===== src/rtl/note_sequencer.sv =====
// note_sequencer: walks a song ROM and plays one note per word.
// Each ROM word is {pitch[7:0], duration[4:0]}. A zero duration is the
// end-of-song marker. A note goes out as a duration load to an external
// tick-driven counter. The note sounds from the moment the counter reports
// running until the counter pulses done.
//
// Ports
//   i_clk, i_rst_n        clock, asynchronous active-low reset
//   i_tick                tempo tick (consumed by the external counter)
//   i_start, i_stop       playback control pulses; stop wins over start
//   i_loop                on end marker, restart at address 0
//   o_rom_addr            song ROM address; data returns one cycle later
//   i_rom_data            ROM word {pitch, duration}
//   o_dur_load, o_dur_value  load request / value for the duration counter
//   i_dur_done, i_dur_running  duration counter status
//   o_pitch, o_note_on    current note
//   o_busy                high whenever not idle
//   o_song_done           one-cycle pulse at end of a non-looping song
module note_sequencer #(
    parameter int ADDR_W = 8
) (
    input  logic              i_clk,
    input  logic              i_rst_n,
    input  logic              i_tick,
    input  logic              i_start,
    input  logic              i_stop,
    input  logic              i_loop,
    output logic [ADDR_W-1:0] o_rom_addr,
    input  logic [12:0]       i_rom_data,
    output logic              o_dur_load,
    output logic [4:0]        o_dur_value,
    input  logic              i_dur_done,
    input  logic              i_dur_running,
    output logic [7:0]        o_pitch,
    output logic              o_note_on,
    output logic              o_busy,
    output logic              o_song_done
);

    typedef enum logic [2:0] {
        IDLE,
        FETCH,
        LATCH,
        LOAD,
        PLAY
    } state_t;

    state_t            state, state_nxt;
    logic [ADDR_W-1:0] addr, addr_nxt;
    logic [7:0]        pitch, pitch_nxt;
    logic [4:0]        dur, dur_nxt;
    logic              dur_load, load_nxt;
    logic              note_on, on_nxt;
    logic              song_done, done_nxt;

    // The tick drives the duration counter directly. The sequencer only
    // watches i_dur_running, which already tells it when a load was taken.
    logic unused_tick;
    assign unused_tick = i_tick;

    always_ff @(posedge i_clk or negedge i_rst_n) begin
        if (!i_rst_n) begin
            state     <= IDLE;
            addr      <= '0;
            pitch     <= '0;
            dur       <= '0;
            dur_load  <= 1'b0;
            note_on   <= 1'b0;
            song_done <= 1'b0;
        end else begin
            state     <= state_nxt;
            addr      <= addr_nxt;
            pitch     <= pitch_nxt;
            dur       <= dur_nxt;
            dur_load  <= load_nxt;
            note_on   <= on_nxt;
            song_done <= done_nxt;
        end
    end

    always_comb begin
        state_nxt = state;
        addr_nxt  = addr;
        pitch_nxt = pitch;
        dur_nxt   = dur;
        load_nxt  = dur_load;
        on_nxt    = note_on;
        done_nxt  = 1'b0;
        case (state)
            IDLE: begin
                if (i_start && !i_stop) begin
                    addr_nxt  = '0;
                    state_nxt = FETCH;
                end
            end
            // The address is already on the ROM port. The word comes back
            // during LATCH.
            FETCH: state_nxt = LATCH;
            LATCH: begin
                pitch_nxt = i_rom_data[12:5];
                dur_nxt   = i_rom_data[4:0];
                if (i_rom_data[4:0] != 5'd0) begin
                    load_nxt  = 1'b1;
                    state_nxt = LOAD;
                end else if (i_loop) begin
                    addr_nxt  = '0;
                    state_nxt = FETCH;
                end else begin
                    done_nxt  = 1'b1;
                    state_nxt = IDLE;
                end
            end
            // Keep requesting until the counter has taken the load. That can
            // take up to a full tick period.
            LOAD: begin
                if (i_dur_running) begin
                    load_nxt  = 1'b0;
                    on_nxt    = 1'b1;
                    state_nxt = PLAY;
                end
            end
            PLAY: begin
                if (i_dur_done) begin
                    addr_nxt  = addr + ADDR_W'(1);
                    on_nxt    = 1'b0;
                    state_nxt = FETCH;
                end
            end
            default: state_nxt = IDLE;
        endcase
        // Abort overrides everything. A counter already running finishes on
        // its own, and its done pulse then arrives in IDLE, where it is ignored.
        if (i_stop && state != IDLE) begin
            state_nxt = IDLE;
            load_nxt  = 1'b0;
            on_nxt    = 1'b0;
            done_nxt  = 1'b0;
        end
    end

    assign o_rom_addr  = addr;
    assign o_dur_load  = dur_load;
    assign o_dur_value = dur;
    assign o_pitch     = pitch;
    assign o_note_on   = note_on;
    assign o_busy      = (state != IDLE);
    assign o_song_done = song_done;

endmodule


===== config.mk =====
export PLATFORM = asap7
export DESIGN_NAME = note_sequencer
export DESIGN_NICKNAME = d
export VERILOG_FILES = /design/src/rtl/note_sequencer.sv
export SDC_FILE = /design/constraint.sdc
export NUM_CORES = 1
export LEC_CHECK = 0
export ABC_AREA = 1
export BUFFER_PORTS_ARGS = -buffer_cell BUFx3_ASAP7_75t_R
export CORE_ASPECT_RATIO = 1.1
export CORE_MARGIN = 2
export CORE_UTILIZATION = 40
export CORNER = TC
export DETAILED_ROUTE_END_ITERATION = 6
export GPL_ROUTABILITY_DRIVEN = 1
export PLACE_DENSITY = 0.65
export SKIP_CTS_REPAIR_TIMING = 1
export SLEW_MARGIN = 10
export SYNTH_ARGS = -nofsm -noshare
export SYNTH_HDL_FRONTEND = slang
export SYNTH_SLANG_ARGS = --single-unit

===== constraint.sdc =====
# times in ps, capacitances in fF
create_clock -name i_clk -period 230 [get_ports i_clk]
set_input_delay 34.5 -clock i_clk [delete_from_list [all_inputs] [get_ports i_clk]]
set_output_delay 34.5 -clock i_clk [all_outputs]
set_load 5 [all_outputs]

==> results of run 1 <==
-- sequential cells by signal, indices dropped and copies added (netlist names) --
signal and count:
o_dur_load 1, o_dur_value 5, o_rom_addr 8, o_song_done 1, o_note_on 1, state 3, o_pitch 8
-- power by group through the flow --
stage | clock, uW | combinational [uW] | sequential, uW
2_1_floorplan | 0 | 353 | 212
3_3_place_gp | 0 | 470 | 218
3_5_place_dp | 0 | 474 | 217
4_1_cts | 62.3 | 475 | 213
5_1_grt | 66.3 | 570 | 212
6_report | 61.8 | 546 | 209
-- cell usage in the layout, fill, tap and decap left out, drive strengths merged, types with 2 or more instances in the layout --
master and n:
AND2 3, DFFASRHQN 27, TIEHI 27, OAI21 20
OA21 2, AO21 18, INV 40, BUF 93
NAND3 3, NAND2 18, XOR2 2, NOR2 30
NOR3 3, AOI21 7
-- layer usage --
layer / routed length, um / vias to the layer above / share of wire / GRT usage
M4: 53 / 21 / 0.10 / 0.0239
M7: 0 / - / 0 / 0
M6: 0 / 0 / 0 / 0
M2: 195 / 1011 / 0.38 / 0.0895
M3: 249 / 91 / 0.48 / 0.0768
M1: - / 763 / - / -
M5: 15 / 0 / 0.029 / 0.0137
-- logic make-up (layout without fill, tap and decap cells) --
logic type,Yosys count,count (layout)
compound gates,49,49
xor+xnor,2,2
buf+inv,43,133
flops,27,27
other cells,1,27
simple gates,59,59
-- worst min path at each step --
stage	startpoint	endpoint	slack, ps	depth (start not counted)
floorplan	i_rst_n	o_dur_load	13	0
global placement	i_rst_n	o_dur_load	47	1
detailed placement	i_rst_n	o_dur_load	47	1
CTS	i_rst_n	o_pitch[5]	-20	1
global route	i_rom_data[6]	o_pitch[1]	3	3
finish	i_rom_data[11]	o_pitch[6]	5	3
-- synthesized netlist by cell type (all sizes together) --
| master | n |
|---|---|
| AO32 | 1 |
| OAI21 | 20 |
| AND3 | 1 |
| NAND3 | 3 |
| AOI21 | 7 |
| XOR2 | 2 |
| NAND2 | 18 |
| AOI22 | 1 |
| AO21 | 18 |
| OA21 | 2 |
| AND2 | 3 |
| AND4 | 1 |
| TIEHI | 1 |
| NOR3 | 3 |
| INV | 39 |
| NOR2 | 30 |
| BUF | 4 |
| DFFASRHQN | 27 |
-- stage by stage --
| step | instances | power [uW] | hold slack, ps |
|---|---|---|---|
| floorplan | 207 | 565 | 13.3 |
| detailed placement | 318 | 692 | 47.2 |
| global placement | 318 | 688 | 47.1 |
| CTS | 322 | 751 | -20.0 |
| finish | 355 | 816 | 5.16 |
| global route | 355 | 848 | 3.13 |
-- layout make-up --
cell class	instances	area (um2)	area share
Clock buffer	3	0.219	0.00621
Sequential cell	27	10.2	0.291
Timing Repair Buffer	90	8.09	0.230
Inverter	39	1.92	0.0547
Tap cell	58	1.69	0.0480
Tie cell	27	1.18	0.0335
Clock inverter	1	0.0875	0.00248
Multi-Input combinational cell	110	11.8	0.335
-- worst max-delay path, stage by stage (launching register included) --
cell	delay [ps]
DFFASRHQNx1	82
NAND2x2	25
NOR2x2	21
INVx2	14
BUFx6f	20
==> impl_results.md, run 1 <==
- Placer Congestion: 0.545
- Chip height: 12.1 um
- Dpl cell area: about 31 um2
- Largest net degree at the start of global routing: 28
- Drt drc: 0
- Hold Violations, Final: 0
- Rows: 29
- CTS clock-pin slew for the worst setup and hold paths: ~53 ps
- Max Clock Freq: 3990 MHz
- Part of the power in registers: 0.256
- Worst slew margin: 0.605
- Tot GR Track Use: 0.0416
- CP startpoint: state[2]
- Yosys reg bits: 27
- Fillers: 360
- CTS tree: built
- CTS max path bufs: 2
- Clock network fraction of total power: 0.076
- Final ANT Viol Nets: 0
- Ports: 46
- Die X-Extent: 11.4 um
- Layout Utilization: 0.612
- Post-DP HPWL: 387 um
- Initial core utilization: 0.420
- Main combinational cell family by area after synthesis: simple AND/OR/NAND/NOR gates
- Post-route cell area: roughly 35 um2
- Max-cap viol count: 0
- Int Power: 433 uW
- Initial drt markers: 17
- Part of the Yosys area used for sequential elements: 0.424
- CTS H-tree lvls: 1
- Path type of the worst setup path: flop to primary output
- R2R setup slack: -19 ps
- Outcome: finished, violations left
- CTS root buf: BUFx2
- Adder-Cell Fraction of Synth Area: 0
- Comb power frac: 0.668
- Syn Area/Cell: 0.133 um2
- Simple-gate share of the synthesized area: 0.249
- Failing checks: setup timing
- Reg2reg start: state[2]
- Final worst slack: -20.4 ps
- Nets: 319
- Number of global-route vias before repair: 1670
- Worst reg-to-reg path cell count: 7
- Crit path max fanout: 3
- First-pass DRT Iterations: 2
- Routed vias/inst: 5.31
- PortBufs: 44
- Diode count: 0
- XOR/XNOR Fraction of Synth Area: 0.0133
- Synth-to-layout area growth: 45.8%
- Worst-Skew Late Latency: around 55 ps
- Setup violators final: 13
- Via count: 1886
- CTS sink count: 27
- Final setup TNS: -139 ps
- Clock period minus worst slack: 250 ps
- Final wirelength: 515 um
- GRT Residual Overflow: 0
- Min-Delay Path Class: input pin to flop
- Critical Path End Type: primary output
- Switch share: 0.470
- Syn. warnings: 1
- Post-synthesis compound-gate area fraction: 0.215
- P_sw: approximately 380 uW
- Cts bufs inserted: 3
- Tcrit/Tclk final: 1.09
- Fraction of layout cells with a size suffix above 1: 0.414
- Critical Path RT: 196 ps
- Fin. max-slew vios: 0
- LEAKAGE: 0.0279 uW
- Worst Tran Pin Value: 127 ps
- Synth unique cells: 24
- CP Launch Type: flop
- Mean routed wirelength per cell: 1.45 um
- Ranking of synthesized cells by area: DFFASRHQNx1 (42%), NOR2x1 (10%), OAI21x1 (9.7%)
- Core box area: 57.5 um2
- Post-Synthesis Cell Area: 24.1 um2
- Pre-CTS setup slack: -8.56 ps
- Critical Path AT: 216 ps
- Worst setup endpoint: o_busy
- Cell taking the most area after synthesis: DFFASRHQNx1
- Global-route wire length before repair: 778 um
- RSZ-0062 raised after global routing: yes
- Mapped Cells: 181
- R2r endpoint: o_rom_addr[0]
- Synth top area share: 0.424
- Setup Skew: about 7.2 ps
- Peak supply drop: about 6.8 mV
- Power per Cell Area: 23200 nW/um2
- Die area: between 100 and 150 um2
Power figures use the tool's default switching activity.
==> inputs of run 2 (changes only) <==
--- a/config.mk
+++ b/config.mk
@@ -14,6 +14,7 @@
 export DETAILED_ROUTE_END_ITERATION = 6
 export GPL_ROUTABILITY_DRIVEN = 1
 export PLACE_DENSITY = 0.65
+export SETUP_SLACK_MARGIN = 2.0
 export SKIP_CTS_REPAIR_TIMING = 1
 export SLEW_MARGIN = 10
 export SYNTH_ARGS = -nofsm -noshare
==> run 2 against run 1 <==
Effect of this change: the flow still finishes with violations (setup timing); cell count rose by 0.85%; global-route usage did not move; sequential power about the same; total power barely moved; first-iteration DRC count is 12% lower; sequential share of layout area decreased by 0.22 points; worst hold slack improved by 0.68 ps; clock skew decreased by 0.27 ps; largest cell class unchanged.
==> impl_results.md, run 2 (synthesized netlist as in run 1, its figures left out) <==
- Outcome: finished, violations left
- Failing checks: setup timing
- Min-delay src: i_rom_data[11]
- Max-cap viol count: 0 (unchanged)
- Power per Cell Area: 23000 nW/um2 (-0.74%)
- Largest stage delay on the critical path: 82 ps (about the same)
- Diode count: 0 (unchanged)
- Rows: 29 (unchanged)
- Final std cells w/o fill: 358 (+0.85%)
- Fin. max-slew vios: 0 (unchanged)
- Post-layout total power: 816 uW (about the same)
- Drt drc: 0 (unchanged)
- CTS tree: built
- Mean routed wirelength per cell: 1.44 um (-0.45%)
- CTS sink count: 27 (unchanged)
- Critical Path RT: 196 ps (about the same)
- Peak supply drop: 6.80 mV (+0.15%)
- Fraction of layout cells with a size suffix above 1: 0.420 (+0.00586)
- Largest net degree at the start of global routing: 28 (unchanged)
- Placer Congestion: 0.545 (unchanged)
- End of the worst hold path: o_pitch[6]
- Layout Utilization: 0.617 (+0.00456)
- Worst Tran Pin Value: 125 ps (-1.48 ps)
- CP delay by family, top: flip-flops
- Min-Delay Path Class: input pin to flop
- GRT Residual Overflow: 0 (unchanged)
- Number of global-route vias before repair: 1670 (unchanged)
- WHS: 5.84 ps (+0.677 ps)
- PortBufs: 44 (unchanged)
- Critical Path End Type: primary output
- Post-DP HPWL: 387 um (unchanged)
- Clock period minus worst slack: 250 ps (-0.0130 ps)
- CTS root buf: BUFx2
- Path type of the worst setup path: flop to primary output
- Fillers: 361 (+0.28%)
- Chip height: 12.1 um (unchanged)
- Hold Path Cell Cnt: 3 (unchanged)
- Nets: 322 (+0.94%)
- CP Buf/Inv Count: 2 (unchanged)
- Most common cell after layout, fill and taps aside: BUFx3
- Inst Count DP: 318 (unchanged)
- Synth-to-layout area growth: 46.9%
- Pre-CTS setup slack: -8.56 ps (unchanged)
- Tot GR Track Use: 0.0416 (unchanged)
- First-pass DRT Iterations: 2 (unchanged)
- R2R setup slack: -19 ps (about the same)
- LEAKAGE: 0.0285 uW (+2.2%)
- Ports: 46 (unchanged)
- Max Clock Freq: 3990 MHz (about the same)
- Setup Skew: 6.93 ps (-0.269 ps)
- Hold Violations, Final: 0 (unchanged)
- Via count: 1908 (+1.2%)
- Routed vias/inst: 5.33 (+0.32%)
- Slowest cell on the critical path: DFFASRHQNx1
- Worst slew margin: 0.609 (+0.00463)
- CP Launch Type: flop
- Global-route wire length before repair: 778 um (unchanged)
- Crit path depth: 4 (unchanged)
- CTS clock-pin slew for the worst setup and hold paths: 52 ps (about the same)
- Most frequent cells in the layout: BUFx3 (69), NOR2x1 (28), INVx1 (27), DFFASRHQNx1 (27), TIEHIx1 (27)
- Critical Path AT: 216 ps (about the same)
- R2r endpoint: o_rom_addr[0]
- Cts bufs inserted: 3 (unchanged)
- Crit path max fanout: 3 (unchanged)
- Die area: 139 um2 (unchanged)
- Core box area: 57.5 um2 (unchanged)
- Final wirelength: 517 um (+0.39%)
- Initial core utilization: 0.420 (unchanged)
- Reg2reg start: state[2]
- Tcrit/Tclk final: 1.09 (about the same)
- Initial drt markers: 15 (-2)
- Die X-Extent: 11.4 um (unchanged)
- Final worst slack: -20.4 ps (+0.0130 ps)
- Final ANT Viol Nets: 0 (unchanged)
- Worst-Skew Late Latency: 54 ps (about the same)
- CP Cell Sequence: NAND2x2, NOR2x2, INVx2, BUFx6f
- Setup violators final: 13 (unchanged)
- CTS max path bufs: 2 (unchanged)
- RSZ-0062 raised after global routing: yes
- Worst reg-to-reg path cell count: 7 (unchanged)
- CTS H-tree lvls: 1 (unchanged)
## run 2: changes by cell type in the layout (fill, tap and decap cells not counted)
cell   before  now
BUFx3      66   69
## run 2: per-layer routing
| layer | routed length, um | global-route usage | share of wire |
|---|---|---|---|
| M2 | 195 | 0.0895 | 0.38 |
| M3 | 250 | 0.0768 | 0.48 |
| M4 | 56 | 0.0239 | 0.11 |
| M5 | 15 | 0.0137 | 0.029 |
| M6 | 0 | 0 | 0 |
| M7 | 0 | 0 | 0 |
## run 2: how the worst max path moves through the flow
stage	start	to	slack, ps
after detailed placement	state[2]	o_rom_addr[0]	-9
after CTS	state[2]	o_busy	-49
after floorplan	state[0]	o_rom_addr[1]	-16
after global routing	state[2]	o_busy	-29
after global placement	state[2]	o_rom_addr[0]	-7
final	state[2]	o_busy	-20
## run 2: final cells by class
cell class                 count  area, um2  share of cell area
tie                           27       1.18              0.0333
clock inverter                 1     0.0875             0.00247
clock buffer                   3      0.219             0.00617
multi-input combinational    110       11.8               0.332
inverter                      39       1.92              0.0543
sequential                    27       10.2               0.289
timing repair buffer          93       8.35               0.236
tap                           58       1.69              0.0477
## run 2: power breakdown
part	total (uW)	switching [uW]	internal [uW]
clock network	61.4	45.5	15.9
registers	209	32.3	177
logic	546	305	241
## run 2: worst register-to-register path: stages, from the launching register on
cell and delay, ps:
DFFASRHQNx1 80, NAND2x2 20, BUFx6f 23, NOR2x2 18, OAI21x1 22, NAND2x2 36, NOR2x1 23, AOI21x1 14
## run 2: per-stage QoR
step	cell area [um2]	setup TNS, ps
final	35.5	-145
after global routing	35.5	-338
after CTS	31.8	-183
after detailed placement	31.5	-54.2
after global placement	31.5	-40.9
after floorplan	25.3	-118
==> inputs of run 3 (changes only) <==
--- a/config.mk
+++ b/config.mk
@@ -14,6 +14,7 @@
 export DETAILED_ROUTE_END_ITERATION = 6
 export GPL_ROUTABILITY_DRIVEN = 1
 export PLACE_DENSITY = 0.65
+export RECOVER_POWER = 50
 export SETUP_SLACK_MARGIN = 2.0
 export SKIP_CTS_REPAIR_TIMING = 1
 export SLEW_MARGIN = 10
==> run 3 against run 2 <==
Effect of this change: fmax is essentially flat; largest power group unchanged; the run still ends with setup timing unresolved; sequential power is essentially flat; critical path type unchanged; global-route usage is the same; worst hold slack is the same.
==> impl_results.md, run 3 (synthesized netlist as in run 1, its figures left out) <==
- Outcome: finished, violations left
- Failing checks: setup timing
- CTS clock-pin slew for the worst setup and hold paths: 52 ps (about the same)
- Worst-Skew Late Latency: 54 ps (about the same)
- Mean routed wirelength per cell: 1.45 um (+0.19%)
- Ports: 46 (unchanged)
- CTS root buf: BUFx2
- Most frequent cells in the layout: BUFx3 (68), NOR2x1 (28), INVx1 (27), DFFASRHQNx1 (27), TIEHIx1 (27)
- GRT Residual Overflow: 0 (unchanged)
- R2r endpoint: o_rom_addr[0]
- R2R setup slack: -19 ps (about the same)
- Tot GR Track Use: 0.0416 (unchanged)
- Crit path max fanout: 3 (unchanged)
- Initial core utilization: 0.420 (unchanged)
- Setup violators final: 13 (unchanged)
- Critical Path RT: 196 ps (about the same)
- Post-DP HPWL: 387 um (unchanged)
- Hold Violations, Final: 0 (unchanged)
- Worst slew margin: 0.609 (about the same)
- Initial drt markers: 15 (unchanged)
- Routed vias/inst: 5.34 (+0.10%)
- Critical Path AT: 216 ps (about the same)
- PortBufs: 44 (unchanged)
- Clock period minus worst slack: 250 ps (+0.00830 ps)
- Core box area: 57.5 um2 (unchanged)
- Placer Congestion: 0.545 (unchanged)
- Setup Skew: 6.93 ps (-0.00558 ps)
- Max-cap viol count: 0 (unchanged)
- Fraction of layout cells with a size suffix above 1: 0.420 (unchanged)
- WHS: 5.84 ps (unchanged)
- Post-route cell area: 35.5 um2 (about the same)
- CTS H-tree lvls: 1 (unchanged)
- Final ANT Viol Nets: 0 (unchanged)
- Chip height: 12.1 um (unchanged)
- Most common cell after layout, fill and taps aside: BUFx3
- Fin. max-slew vios: 0 (unchanged)
- Die X-Extent: 11.4 um (unchanged)
- Final wirelength: 518 um (+0.19%)
- Worst Tran Pin Value: 125 ps (+0.000839 ps)
- Tcrit/Tclk final: 1.09 (about the same)
- Power per Cell Area: 23000 nW/um2 (about the same)
- CTS tree: built
- Dpl cell area: 31.5 um2 (unchanged)
- CTS max path bufs: 2 (unchanged)
- Rows: 29 (unchanged)
- Max Clock Freq: 3990 MHz (about the same)
- Diode count: 0 (unchanged)
- RSZ-0062 raised after global routing: yes
- Fillers: 362 (+0.28%)
- Via count: 1910 (+0.10%)
- Global-route wire length before repair: 778 um (unchanged)
- Largest net degree at the start of global routing: 28 (unchanged)
- Inst Count DP: 318 (unchanged)
- Critical Path End Type: primary output
- Worst setup endpoint: o_busy
- Final worst slack: -20.4 ps (-0.00830 ps)
- First-pass DRT Iterations: 2 (unchanged)
- Final std cells w/o fill: 358 (unchanged)
- CP Launch Type: flop
- Path type of the worst setup path: flop to primary output
- Nets: 322 (unchanged)
- CP startpoint: state[2]
- Cts bufs inserted: 3 (unchanged)
- Min-Delay Path Class: input pin to flop
- Reg2reg start: state[2]
- Peak supply drop: 6.80 mV (about the same)
- Worst reg-to-reg path cell count: 7 (unchanged)
- Synth-to-layout area growth: 46.9% (about the same)
- LEAKAGE: 0.0285 uW (-0.12%)
- Number of global-route vias before repair: 1670 (unchanged)
- Drt drc: 0 (unchanged)
- Die area: 139 um2 (unchanged)
- CTS sink count: 27 (unchanged)
==> run 3: cell count changes in the layout (fill, tap and decap cells not counted) <==
cell   previous run  this run
BUFx2            20        21
BUFx3            69        68
==> run 3: worst max-delay path, stage by stage (launching register included) <==
cell         delay [ps]
DFFASRHQNx1          82
NAND2x2              25
NOR2x2               21
INVx2                14
BUFx6f               20
==> run 3: routing by layer <==
layer | track usage | vias to the layer above | wire length (um)
M7 | 0 | - | 0
M6 | 0 | 0 | 0
M5 | 0.0137 | 0 | 15
M4 | 0.0239 | 21 | 56
M3 | 0.0768 | 91 | 250
M2 | 0.0895 | 1029 | 195
M1 | - | 769 | -
==> run 3: final cells by class <==
cell class / instances / area (um2) / area share
Clock buffer: 3 / 0.219 / 0.00617
Timing Repair Buffer: 93 / 8.34 / 0.235
Clock inverter: 1 / 0.0875 / 0.00247
Multi-Input combinational cell: 110 / 11.8 / 0.332
Tap cell: 58 / 1.69 / 0.0477
Inverter: 39 / 1.92 / 0.0543
Sequential cell: 27 / 10.2 / 0.289
Tie cell: 27 / 1.18 / 0.0333
==> run 3: power breakdown <==
group | internal [uW] | switching (uW)
combinational | 240 | 305
clock | 15.9 | 45.5
sequential | 177 | 32.3
==> run 3: how the worst min path moves through the flow <==
stage / from / endpoint / slack (ps) / depth (start not counted)
after detailed placement: i_rst_n / o_dur_load / 47 / 1
final: i_rom_data[11] / o_pitch[6] / 6 / 3
after floorplan: i_rst_n / o_dur_load / 13 / 0
after CTS: i_rst_n / o_pitch[5] / -20 / 1
after global routing: i_rom_data[6] / o_pitch[1] / 3 / 3
after global placement: i_rst_n / o_dur_load / 47 / 1
==> run 3: metrics by stage <==
stage	util	TNS (ps)	setup WS, ps	power (uW)
2_1_floorplan	-	-118	-16.0	565
3_3_place_gp	0.547	-40.9	-6.70	688
3_5_place_dp	0.547	-54.2	-8.56	692
4_1_cts	0.552	-183	-48.9	751
5_1_grt	0.617	-338	-29.4	848
6_report	0.617	-145	-20.4	816
